[config.mk]
export PLATFORM = asap7
export DESIGN_NAME = instr_encoder
export DESIGN_NICKNAME = d
export VERILOG_FILES = /design/src/rtl/instr_encoder.sv
export SDC_FILE = /design/constraint.sdc
export NUM_CORES = 1
export LEC_CHECK = 0
export ABC_AREA = 1
export BUFFER_PORTS_ARGS = -buffer_cell BUFx2_ASAP7_75t_R
export CAP_MARGIN = 30
export CORE_MARGIN = 0.5
export CORE_UTILIZATION = 50
export CORNER = BC
export DETAILED_ROUTE_END_ITERATION = 10
export PLACE_DENSITY_LB_ADDON = 0.3
export SLEW_MARGIN = 20
export SYNTH_ARGS = -nofsm -noshare
export SYNTH_HDL_FRONTEND = slang
export SYNTH_SLANG_ARGS = --single-unit
[constraint.sdc]
# times in ps, capacitances in fF
create_clock -name clk -period 171 [get_ports clk]
set_clock_uncertainty 10 [all_clocks]
set_input_delay 8.55 -clock clk [delete_from_list [all_inputs] [get_ports clk]]
set_output_delay 8.55 -clock clk [all_outputs]
set_load 1 [all_outputs]
[src/rtl/instr_encoder.sv]
// RV32I descriptor-to-machine-word encoder feeding the instruction memory write port.
// Optional immediate/kind range checker is enabled by defining ENC_CHECK_EN.
module instr_encoder #(
  parameter int AW = 6
) (
  input  logic          clk,
  input  logic          rst_n,
  input  logic          start,
  input  logic          in_valid,
  output logic          in_ready,
  input  logic          in_last,
  input  logic [2:0]    in_kind,
  input  logic [2:0]    in_funct3,
  input  logic          in_f7b5,
  input  logic [4:0]    in_rd,
  input  logic [4:0]    in_rs1,
  input  logic [4:0]    in_rs2,
  input  logic [31:0]   in_imm,
  output logic          mem_we,
  output logic [AW-1:0] mem_addr,
  output logic [31:0]   mem_wdata,
  output logic [AW:0]   count,
  output logic          busy,
  output logic          done,
  output logic          full,
  output logic          err
);

  typedef enum logic [1:0] {S_IDLE, S_RUN, S_DONE} state_t;
  typedef enum logic [2:0] {K_LOAD, K_STORE, K_RTYPE, K_ITYPE, K_BRANCH} kind_t;

  localparam logic [AW:0] FULL_CNT = {1'b1, {AW{1'b0}}};

  state_t      state, state_nxt;
  logic        accept;
  logic        session_start;
  logic [AW:0] count_inc;
  logic        reach_full;
  logic [31:0] enc_word;

  assign in_ready      = (state == S_RUN);
  assign busy          = (state != S_IDLE);
  assign done          = (state == S_DONE);
  assign accept        = in_valid & in_ready;
  assign session_start = (state == S_IDLE) & start;
  assign count_inc     = count + (AW+1)'(1);
  assign reach_full    = (count_inc == FULL_CNT);

  // NOTE: every variable driven in always_comb gets a default first, so no path leaves it holding its old value (which would infer a latch).
  always_comb begin
    state_nxt = state;
    case (state)
      S_IDLE:  if (start) state_nxt = S_RUN;
      S_RUN:   if (accept && (in_last || reach_full)) state_nxt = S_DONE;
      S_DONE:  state_nxt = S_IDLE;
      default: state_nxt = S_IDLE;
    endcase
  end

  always_comb begin
    enc_word = 32'h0000_0013;
    case (in_kind)
      K_LOAD:   enc_word = {in_imm[11:0], in_rs1, in_funct3, in_rd, 7'b0000011};
      K_STORE:  enc_word = {in_imm[11:5], in_rs2, in_rs1, in_funct3, in_imm[4:0], 7'b0100011};
      K_RTYPE:  enc_word = {1'b0, in_f7b5, 5'b00000, in_rs2, in_rs1, in_funct3, in_rd, 7'b0110011};
      K_ITYPE: begin
        case (in_funct3)
          3'b001:  enc_word = {7'b0000000, in_imm[4:0], in_rs1, in_funct3, in_rd, 7'b0010011};
          3'b101:  enc_word = {1'b0, in_f7b5, 5'b00000, in_imm[4:0], in_rs1, in_funct3, in_rd, 7'b0010011};
          default: enc_word = {in_imm[11:0], in_rs1, in_funct3, in_rd, 7'b0010011};
        endcase
      end
      K_BRANCH: enc_word = {in_imm[12], in_imm[10:5], in_rs2, in_rs1, in_funct3,
                            in_imm[4:1], in_imm[11], 7'b1100011};
      default:  enc_word = 32'h0000_0013;
    endcase
  end

  // NOTE: sequential state uses non-blocking assignments so all registers see pre-edge values.
  always_ff @(posedge clk) begin
    if (!rst_n) begin
      state     <= S_IDLE;
      mem_we    <= 1'b0;
      mem_addr  <= '0;
      mem_wdata <= '0;
      count     <= '0;
      full      <= 1'b0;
    end else begin
      state  <= state_nxt;
      mem_we <= accept;
      if (session_start) begin
        count <= '0;
        full  <= 1'b0;
      end
      if (accept) begin
        mem_addr  <= count[AW-1:0];
        mem_wdata <= enc_word;
        if (count != FULL_CNT) count <= count_inc;
        if (reach_full) full <= 1'b1;
      end
    end
  end

`ifdef ENC_CHECK_EN
  logic enc_bad;

  always_comb begin
    enc_bad = 1'b0;
    case (in_kind)
      K_LOAD, K_STORE:
        enc_bad = ($signed(in_imm) < -2048) || ($signed(in_imm) > 2047);
      K_RTYPE:
        enc_bad = 1'b0;
      K_ITYPE: begin
        if (in_funct3 == 3'b001 || in_funct3 == 3'b101)
          enc_bad = ($signed(in_imm) < 0) || ($signed(in_imm) > 31);
        else
          enc_bad = ($signed(in_imm) < -2048) || ($signed(in_imm) > 2047);
      end
      K_BRANCH:
        enc_bad = ($signed(in_imm) < -4096) || ($signed(in_imm) > 4094) || in_imm[0];
      default:
        enc_bad = 1'b1;
    endcase
  end

  always_ff @(posedge clk) begin
    if (!rst_n)                err <= 1'b0;
    else if (session_start)    err <= 1'b0;
    else if (accept && enc_bad) err <= 1'b1;
  end
`else
  // Upper immediate bits only matter to the range checker.
  logic unused_imm_hi;
  assign unused_imm_hi = ^in_imm[31:13];
  assign err           = 1'b0;
`endif

endmodule

==> impl_metrics.yaml, run 1 <==
global_route:
  grt-ovfl-total: 0
  grt_use_m2: 0.2342
  grtUsageTotal: 0.1098
  grt_busiest_layer: "M2"
  grt_pass1_vias: 3152
  grt_pass1_wl_um: 1272
  grt_max_degree: 41
  m4_usage: 0.03270
  m3_usage: 0.2320
routing:
  drc_errors: 0
  drt_iter0_markers: 48
  num_vias: 3191
  wl_per_cell_um: 1.399
  routed_wirelength_um: 793
  ant_nets: 0
  via_per_inst: 5.628
  first_pass_iters: 2
die:
  fp-row-count: 31
  start_util: 0.5114
  die_h_um: 9.519
  ios: 110
  die_width_um: 9.519
  die_area_sq_um: 90.61
  core_region_area_sq_um: 70.96
clock_tree:
  cts-root-buf: "BUFx2"
  cts_made_buffers: 5
  htreeDepth: 2
  insertion_delay_ps: 41
  clock_path_buffers: 2
  cts_tree: "done"
  clk_pin_slew_worst_paths_ps: 31
  clock_sinks: 46
finish:
  fillers: 373
  finish.utilization: 0.7423
  drive_above_1_share: 0.5188
  final_cell_mix: "205 x BUFx2, 58 x INVx1, 46 x DFFHQNx1"
  num_antenna_cells: 0
  syn2layout_area_growth_pct: 45.16
  fin_nets: 563
  fin_area_sq_um: 52.68
  layout_commonest_cell: "BUFx2"
place:
  dpl_cell_area_sq_um: 43.35
  port_buffers: 87
  dp_hpwl_um: 505.4
  gp_congestion: 0.5595
pwr:
  peakVddDrop_uv: 3940
  power_density_nw_per_um2: 16660
  leakagePower_nw: 32.67
sta:
  hold_violations: 0
  min_period_ps: 165.5
  timing.hold.ws_ps: 0.5650
  slew_headroom: 0.7502
  finalMaxSlewViolations: 0
  timing.fmax_mhz: 6043
  period_share: 0.9678
  rsz0062_at_grt: "false"
  setup_viol_count_final: 0
  tightest_slew_ps: 79.93
critical_path:
  cp_max_fo: 5
  worstSetupStartpointType: "flip-flop"
  r2r_setup_slack_ps: 6
  reg2reg_depth: 6
  cp_slowest_cell: "DFFHQNx1"
  worstSetupEndpoint: "count[3]$_SDFF_PN0_"
  rr_startpoint: "state[0]$_SDFFE_PN0P_"
  cp.arrival_ps: 189
  cp.required_ps: 195
  r2r-end: "count[3]$_SDFF_PN0_"
  cp-end-kind: "flip-flop"
  crit_start: "state[0]$_SDFFE_PN0P_"
  worstPathCellList: "INVx2 > AND3x4 > BUFx3 > NAND2x1 > AND2x2 > OA21x2"
  path_class: "reg2reg"
  cpPeakStageDelay_ps: 46
synth:
  ys_seq_area_frac: 0.3696
  synth_area_sq_um: 36.29
  synthesis.instances: 299
  yosys.cell_types.count: 27
  ys_seq_elements: 46
  avgSynthCellArea_sq_um: 0.1214
  ys.warnings.count: 1
hold_path:
  hold_path_class: "in2reg"
  hold_depth: 5
outcome:
  outcome: "finished, final reports clean"
flow_run:
  max_cap_violations: 0
## cell type report
class	instances	area (sq um)	area share
clock buffer	6	0.4811	0.009134
clock inverter	2	0.1458	0.002768
inverter	62	3.033	0.05757
multi-input combinational	171	17.71	0.3363
sequential	46	13.41	0.2546
tap	62	1.808	0.03432
tie	3	0.1312	0.002491
timing repair buffer	215	15.95	0.3028
## synthesized netlist by cell type
master,number,share of area
NAND2x2,2,0.0080
BUFx2,9,0.018
NOR2x1,27,0.065
OA21x2,20,0.056
AND4x1,2,0.0056
BUFx6f,3,0.012
DFFHQNx1,46,0.37
AOI211x1,4,0.019
AOI21x1,29,0.093
AND3x4,1,0.0056
AND3x1,5,0.012
INVx1,58,0.070
BUFx12f,3,0.022
BUFx3,2,0.0048
OA211x2,1,0.0032
AOI22x1,8,0.032
TIELOx1,1,0.0012
NOR2x2,1,0.0040
NAND3x1,1,0.0044
AND2x2,9,0.022
INVx6,1,0.0032
OAI21x1,11,0.035
AO21x1,27,0.065
INVx2,3,0.0048
NAND2x1,22,0.053
BUFx4f,2,0.0064
AND2x4,1,0.0040
## layer usage
layer  vias up  routed length (um)
M3         179                 388
M2        1620                 292
M7           -                   0
M4          47                  79
M5           0                  32
M6           0                   0
M1        1345                   -
## state kept, by name (all words and copies together), names as in the netlist
| name | flops |
|---|---|
| full | 1 |
| mem_addr | 6 |
| mem_wdata | 29 |
| state | 2 |
| count | 7 |
| mem_we | 1 |
## critical path, delay by kind of cell (launching register included)
kind / cells / cell delay, ps
and+or+nand+nor: 3 / 55
AOI/OAI and AO/OA: 1 / 15
DFF: 1 / 46
buffers and inverters: 2 / 30
## cells by family after synthesis
logic type,Yosys count,synth area share
AOI/OAI and AO/OA,100,0.3045
buffers and inverters,81,0.1410
and+or+nand+nor,71,0.1836
DFF,46,0.3696
other,1,0.001205
## report_power, final
part           leakage (nW)  switching, mW  internal (mW)
combinational          24.7          0.115          0.123
sequential             7.54        0.00848          0.429
clock                 0.402          0.140         0.0610
total                  32.7          0.264          0.613
## what timing repair did
item / 4_1_cts / 5_1_grt
endpoints found under the setup margin: 20 / 0
hold endpoints to repair: 43 / 11
hold buffers: 101 / 12
gates resized for setup: 1 / 0
setup buffers: 3 / 0
## worst min path at each step
stage / end / startpoint
floorplan: mem_wdata[20]$_SDFFE_PN0P_ / in_rs2[0]
global placement: mem_wdata[24]$_SDFFE_PN0P_ / in_rs2[4]
detailed placement: mem_wdata[21]$_SDFFE_PN0P_ / in_rs2[1]
CTS: mem_wdata[31]$_SDFFE_PN0P_ / in_imm[12]
global route: mem_wdata[31]$_SDFFE_PN0P_ / in_valid
finish: mem_wdata[31]$_SDFFE_PN0P_ / in_valid
## through the flow
step                std cells  total power, mW  setup slack [ps]  TNS (ps)
finish                    567           0.8774             5.511         0
global route              567           0.8998             2.374         0
CTS                       555           0.8698             2.701         0
detailed placement        443           0.6294            -3.957    -17.38
global placement          443           0.6279            -1.193    -1.193
floorplan                 301           0.5846             10.24         0
Power figures use the tool's default switching activity.
==> inputs of run 2 (changes only) <==
--- a/config.mk
+++ b/config.mk
@@ -9,7 +9,7 @@
 export BUFFER_PORTS_ARGS = -buffer_cell BUFx2_ASAP7_75t_R
 export CAP_MARGIN = 30
 export CORE_MARGIN = 0.5
-export CORE_UTILIZATION = 50
+export CORE_UTILIZATION = 54
 export CORNER = BC
 export DETAILED_ROUTE_END_ITERATION = 10
 export PLACE_DENSITY_LB_ADDON = 0.3
==> constraint.sdc (replaced) <==
# times in ps, capacitances in fF
create_clock -name clk -period 210 [get_ports clk]
set_clock_uncertainty 10 [all_clocks]
set_input_delay 10.5 -clock clk [delete_from_list [all_inputs] [get_ports clk]]
set_output_delay 10.5 -clock clk [all_outputs]
set_load 1 [all_outputs]
==> run 2 against run 1 <==
  * Core utilization increased by 3.2 points
  * Worst hold slack better by 0.46 ps
  * Sequential power fell by 18%
  * Combinational power decreased by 21%
  * Final cell count fell by 3.5%
  * Via count up 0.69%
  * Count of clock-buffer cells in the layout up 2
  * Fmax fell by 19%
  * Sequential cell count unchanged
  * Global-route usage is 1.1 points higher
  * Critical path depth unchanged
  * Critical endpoint is now mem_wdata[22]$_SDFFE_PN0P_
==> impl_metrics.yaml, run 2 (synthesized netlist as in run 1, its figures left out) <==
outcome:
  outcome: "finished, final reports clean"
sta:
  period_share: 0.9713
  rsz0062_at_grt: "false"
  min_period_ps: 204.0
  fin_tns_setup_ps: 0
  setup_ws_ps: 6.019
  slew_headroom: 0.7432
  setup_viol_count_final: 0
  timing.hold.ws_ps: 1.021
  finalMaxSlewViolations: 0
  timing.fmax_mhz: 4902
  tightest_slew_ps: 82.19
  hold_violations: 0
flow_run:
  max_cap_violations: 0
clock_tree:
  clock_path_buffers: 2
  insertion_delay_ps: 40
  postCtsSetupBuffers: 0
  cts_made_buffers: 5
  cts-root-buf: "BUFx2"
  clk_pin_slew_worst_paths_ps: 32
  cts_tree: "done"
  cts.repair.resized: 0
  clock_sinks: 46
  htreeDepth: 2
die:
  core_region_area_sq_um: 66.05
  die_width_um: 9.197
  die_h_um: 9.197
  die_area_sq_um: 84.58
  ios: 110
  start_util: 0.5495
  fp-row-count: 30
critical_path:
  cp.required_ps: 233
  path_class: "reg2reg"
  cp_max_fo: 40
  worstSetupStartpointType: "flip-flop"
  cp.arrival_ps: 227
  cp-end-kind: "flip-flop"
hold_path:
  hold_path_class: "in2reg"
place:
  gp_congestion: 0.5467
  dp_hpwl_um: 510.4
  pre_cts_ws_ps: 22.54
  port_buffers: 87
global_route:
  grt_max_degree: 41
  grt_pass1_vias: 3095
  grt-ovfl-total: 0
  grtUsageTotal: 0.1209
  grt_pass1_wl_um: 1357
finish:
  num_antenna_cells: 0
  fin_nets: 545
  drive_above_1_share: 0.5010
  reg_top3: "mem_wdata (29), count (7), mem_addr (6)"
  top_register: "mem_wdata"
  final_cell_mix: "201 x BUFx2, 58 x INVx1, 46 x DFFHQNx1"
  layout_commonest_cell: "BUFx2"
  largest_reg_flops: 29
  syn2layout_area_growth_pct: 40.90
routing:
  first_pass_iters: 2
  m2_length_um: 299
  m4WireLength_um: 73
  drt_iter0_markers: 59
  wl_per_cell_um: 1.486
  num_vias: 3213
  via_per_inst: 5.874
  ant_nets: 0
  drc_errors: 0
  wl_m3_um: 405
  routed_wirelength_um: 813
pwr:
  power_density_nw_per_um2: 14390
  leakagePower_nw: 31.36
  peakVddDrop_uv: 4694
[run 2: through the flow]
stage               power (mW)    util  instances  instance area, sq um
floorplan               0.4760       -        301                 36.38
global placement        0.5100  0.6430        431                 42.47
detailed placement      0.5115  0.6430        431                 42.47
CTS                     0.7306  0.7676        541                 50.69
global route            0.7511  0.7742        547                 51.13
finish                  0.7356  0.7742        547                 51.13
[run 2: final cells by class]
type | instances | area (sq um)
Multi-Input combinational cell | 171 | 17.71
Fill cell | 318 | 14.92
Timing Repair Buffer | 197 | 14.51
Sequential cell | 46 | 13.41
Inverter | 62 | 2.829
Tap cell | 60 | 1.750
Clock buffer | 8 | 0.7873
Tie cell | 3 | 0.1312
[run 2: what timing repair did]
| action | 4_1_cts | 5_1_grt |
|---|---|---|
| setup endpoints to repair | 0 | 0 |
| hold buffers | 102 | 6 |
| endpoints found under the hold margin | 43 | 6 |
[run 2: final timing paths]
path                            slack, ps                          to  depth (start not counted)                       start
worst max-delay path                    6  mem_wdata[22]$_SDFFE_PN0P_                          6       state[0]$_SDFFE_PN0P_
worst min-delay path                    1   mem_wdata[7]$_SDFFE_PN0P_                          5                  in_imm[11]
worst max register to register          6  mem_wdata[22]$_SDFFE_PN0P_                          6       state[0]$_SDFFE_PN0P_
worst min register to register         37  mem_wdata[29]$_SDFFE_PN0P_                          2  mem_wdata[29]$_SDFFE_PN0P_
[run 2: per-layer routing]
metal  share of wire  global-route usage
M7                 0                   0
M6                 0                   0
M5             0.041             0.03378
M4             0.090             0.04149
M3              0.50              0.2524
M2              0.37              0.2590
[run 2: critical path, cell delays in order, from the launching register on]
cell	delay, ps
DFFHQNx1	47
INVx2	13
AND3x4	37
INVx6	28
AO21x1	28
AOI21x1	9
BUFx2	14
[run 2: where the power goes]
group          internal (mW)  total, mW  switching [mW]  leakage [nW]
clock network         0.0823      0.190           0.108         0.576
registers              0.350      0.358         0.00793          7.54
logic                 0.0957      0.188          0.0924          23.2
==> inputs of run 3 (changes only) <==
--- a/config.mk
+++ b/config.mk
@@ -9,7 +9,7 @@
 export BUFFER_PORTS_ARGS = -buffer_cell BUFx2_ASAP7_75t_R
 export CAP_MARGIN = 30
 export CORE_MARGIN = 0.5
-export CORE_UTILIZATION = 54
+export CORE_UTILIZATION = 28
 export CORNER = BC
 export DETAILED_ROUTE_END_ITERATION = 10
 export PLACE_DENSITY_LB_ADDON = 0.3
==> run 3 against run 2 <==
  * Sequential share of layout area decreased by 0.53 points
  * Critical endpoint is now mem_wdata[7]$_SDFFE_PN0P_
  * Non-clock buffer count increased by 3
  * Sequential power about the same
==> impl_metrics.yaml, run 3 (synthesized netlist as in run 1, its figures left out) <==
global_route:
  grt_pass1_wl_um: 1296
  m4_usage: 0.02214
  grt-ovfl-total: 0
  grtUsageTotal: 0.06665
  grt_max_degree: 41
  m3_usage: 0.1288
  grt_busiest_layer: "M2"
  grt_use_m2: 0.1495
  grt_pass1_vias: 2988
finish:
  reg_top3: "mem_wdata (29), count (7), mem_addr (6)"
  syn2layout_area_growth_pct: 43.79
  final_cell_mix: "198 x BUFx2, 58 x INVx1, 46 x DFFHQNx1"
  layout_commonest_cell: "BUFx2"
  num_antenna_cells: 0
  fin_nets: 548
  drive_above_1_share: 0.5031
  fin_area_sq_um: 52.18
  largest_reg_flops: 29
  top_register: "mem_wdata"
hold_path:
  hold_path_class: "in2reg"
die:
  ios: 110
  die_area_sq_um: 153.4
  die_width_um: 12.38
  fp-row-count: 42
  core_region_area_sq_um: 128.6
  die_h_um: 12.38
  start_util: 0.2822
pwr:
  power_density_nw_per_um2: 14840
  leakagePower_nw: 31.69
  peakVddDrop_uv: 4020
sta:
  finalMaxSlewViolations: 0
  rsz0062_at_grt: "false"
  slew_headroom: 0.7362
  hold_violations: 0
  period_share: 0.9324
  timing.fmax_mhz: 5107
  fin_tns_setup_ps: 0
  setup_viol_count_final: 0
  min_period_ps: 195.8
  tightest_slew_ps: 84.41
routing:
  via_per_inst: 5.403
  drt_iter0_markers: 34
  num_vias: 3096
  routed_wirelength_um: 811
  drc_errors: 0
  first_pass_iters: 2
  ant_nets: 0
  wl_per_cell_um: 1.415
clock_tree:
  clk_pin_slew_worst_paths_ps: 19
  cts-root-buf: "BUFx4"
  insertion_delay_ps: 44
  postCtsSetupBuffers: 0
  clock_path_buffers: 2
  cts_tree: "done"
  cts_made_buffers: 5
  clock_sinks: 46
  htreeDepth: 2
place:
  gp_congestion: 0.5104
  dp_hpwl_um: 547.6
  port_buffers: 87
  dpl_cell_area_sq_um: 43.11
critical_path:
  cp.arrival_ps: 222
  cp-end-kind: "flip-flop"
  worstSetupStartpointType: "flip-flop"
  path_class: "reg2reg"
  cp.required_ps: 236
  cp_max_fo: 40
flow_run:
  max_cap_violations: 0
outcome:
  outcome: "finished, final reports clean"
==> run 3: cell count changes in the layout (fill, tap and decap cells not counted) <==
cell,previous run,this run
BUFx2,201,198
BUFx4,0,5
BUFx4f,1,0
BUFx3,0,1
BUFx12,1,2
BUFx6f,2,1
==> run 3: metal layers <==
layer | share of wire | vias up | wire (um)
M1 | - | 1314 | -
M2 | 0.43 | 1599 | 351
M3 | 0.46 | 137 | 371
M4 | 0.064 | 46 | 52
M5 | 0.044 | 0 | 36
M6 | 0 | 0 | 0
M7 | 0 | - | 0
==> run 3: critical path, stage by stage, from the launching register on <==
cell and delay (ps):
DFFHQNx1 44, INVx2 12, AND3x4 34, INVx6 27, AO21x1 27, AOI21x1 9, BUFx2 14
==> run 3: final timing paths <==
path,start,endpoint,slack (ps),depth (start not counted)
max,state[0]$_SDFFE_PN0P_,mem_wdata[7]$_SDFFE_PN0P_,14,6
min reg2reg,mem_wdata[27]$_SDFFE_PN0P_,mem_wdata[27]$_SDFFE_PN0P_,36,2
min,in_imm[11],mem_wdata[7]$_SDFFE_PN0P_,2,5
max reg2reg,state[0]$_SDFFE_PN0P_,mem_wdata[7]$_SDFFE_PN0P_,14,6
==> run 3: report_power, final <==
| part | internal, mW | leakage [nW] | switching [mW] |
|---|---|---|---|
| clock network | 0.121 | 0.837 | 0.108 |
| registers | 0.350 | 7.54 | 0.00783 |
| logic | 0.0963 | 23.3 | 0.0916 |
==> run 3: final cells by class <==
type / instances / area, sq um
fill: 720 / 76.41
timing repair buffer: 200 / 14.67
sequential: 46 / 13.41
multi-input combinational: 171 / 17.71
tap: 84 / 2.449
inverter: 62 / 2.829
clock buffer: 7 / 0.9769
tie: 3 / 0.1312
==> run 3: repair_timing <==
| action | in CTS | in global routing |
|---|---|---|
| gates resized for setup | 0 | 0 |
| hold buffers | 102 | 9 |
| hold endpoints to repair | 43 | 8 |
==> run 3: through the flow <==
stage | setup slack [ps] | hold slack [ps] | cells | total power [mW] | utilization
floorplan | 49.24 | 0.7018 | 301 | 0.4760 | -
global placement | 22.11 | 14.08 | 455 | 0.5121 | 0.3353
detailed placement | 22.49 | 14.55 | 455 | 0.5126 | 0.3353
CTS | 15.19 | -15.49 | 564 | 0.7760 | 0.4007
global route | 4.924 | 0.1227 | 573 | 0.7997 | 0.4058
finish | 14.20 | 1.632 | 573 | 0.7744 | 0.4058
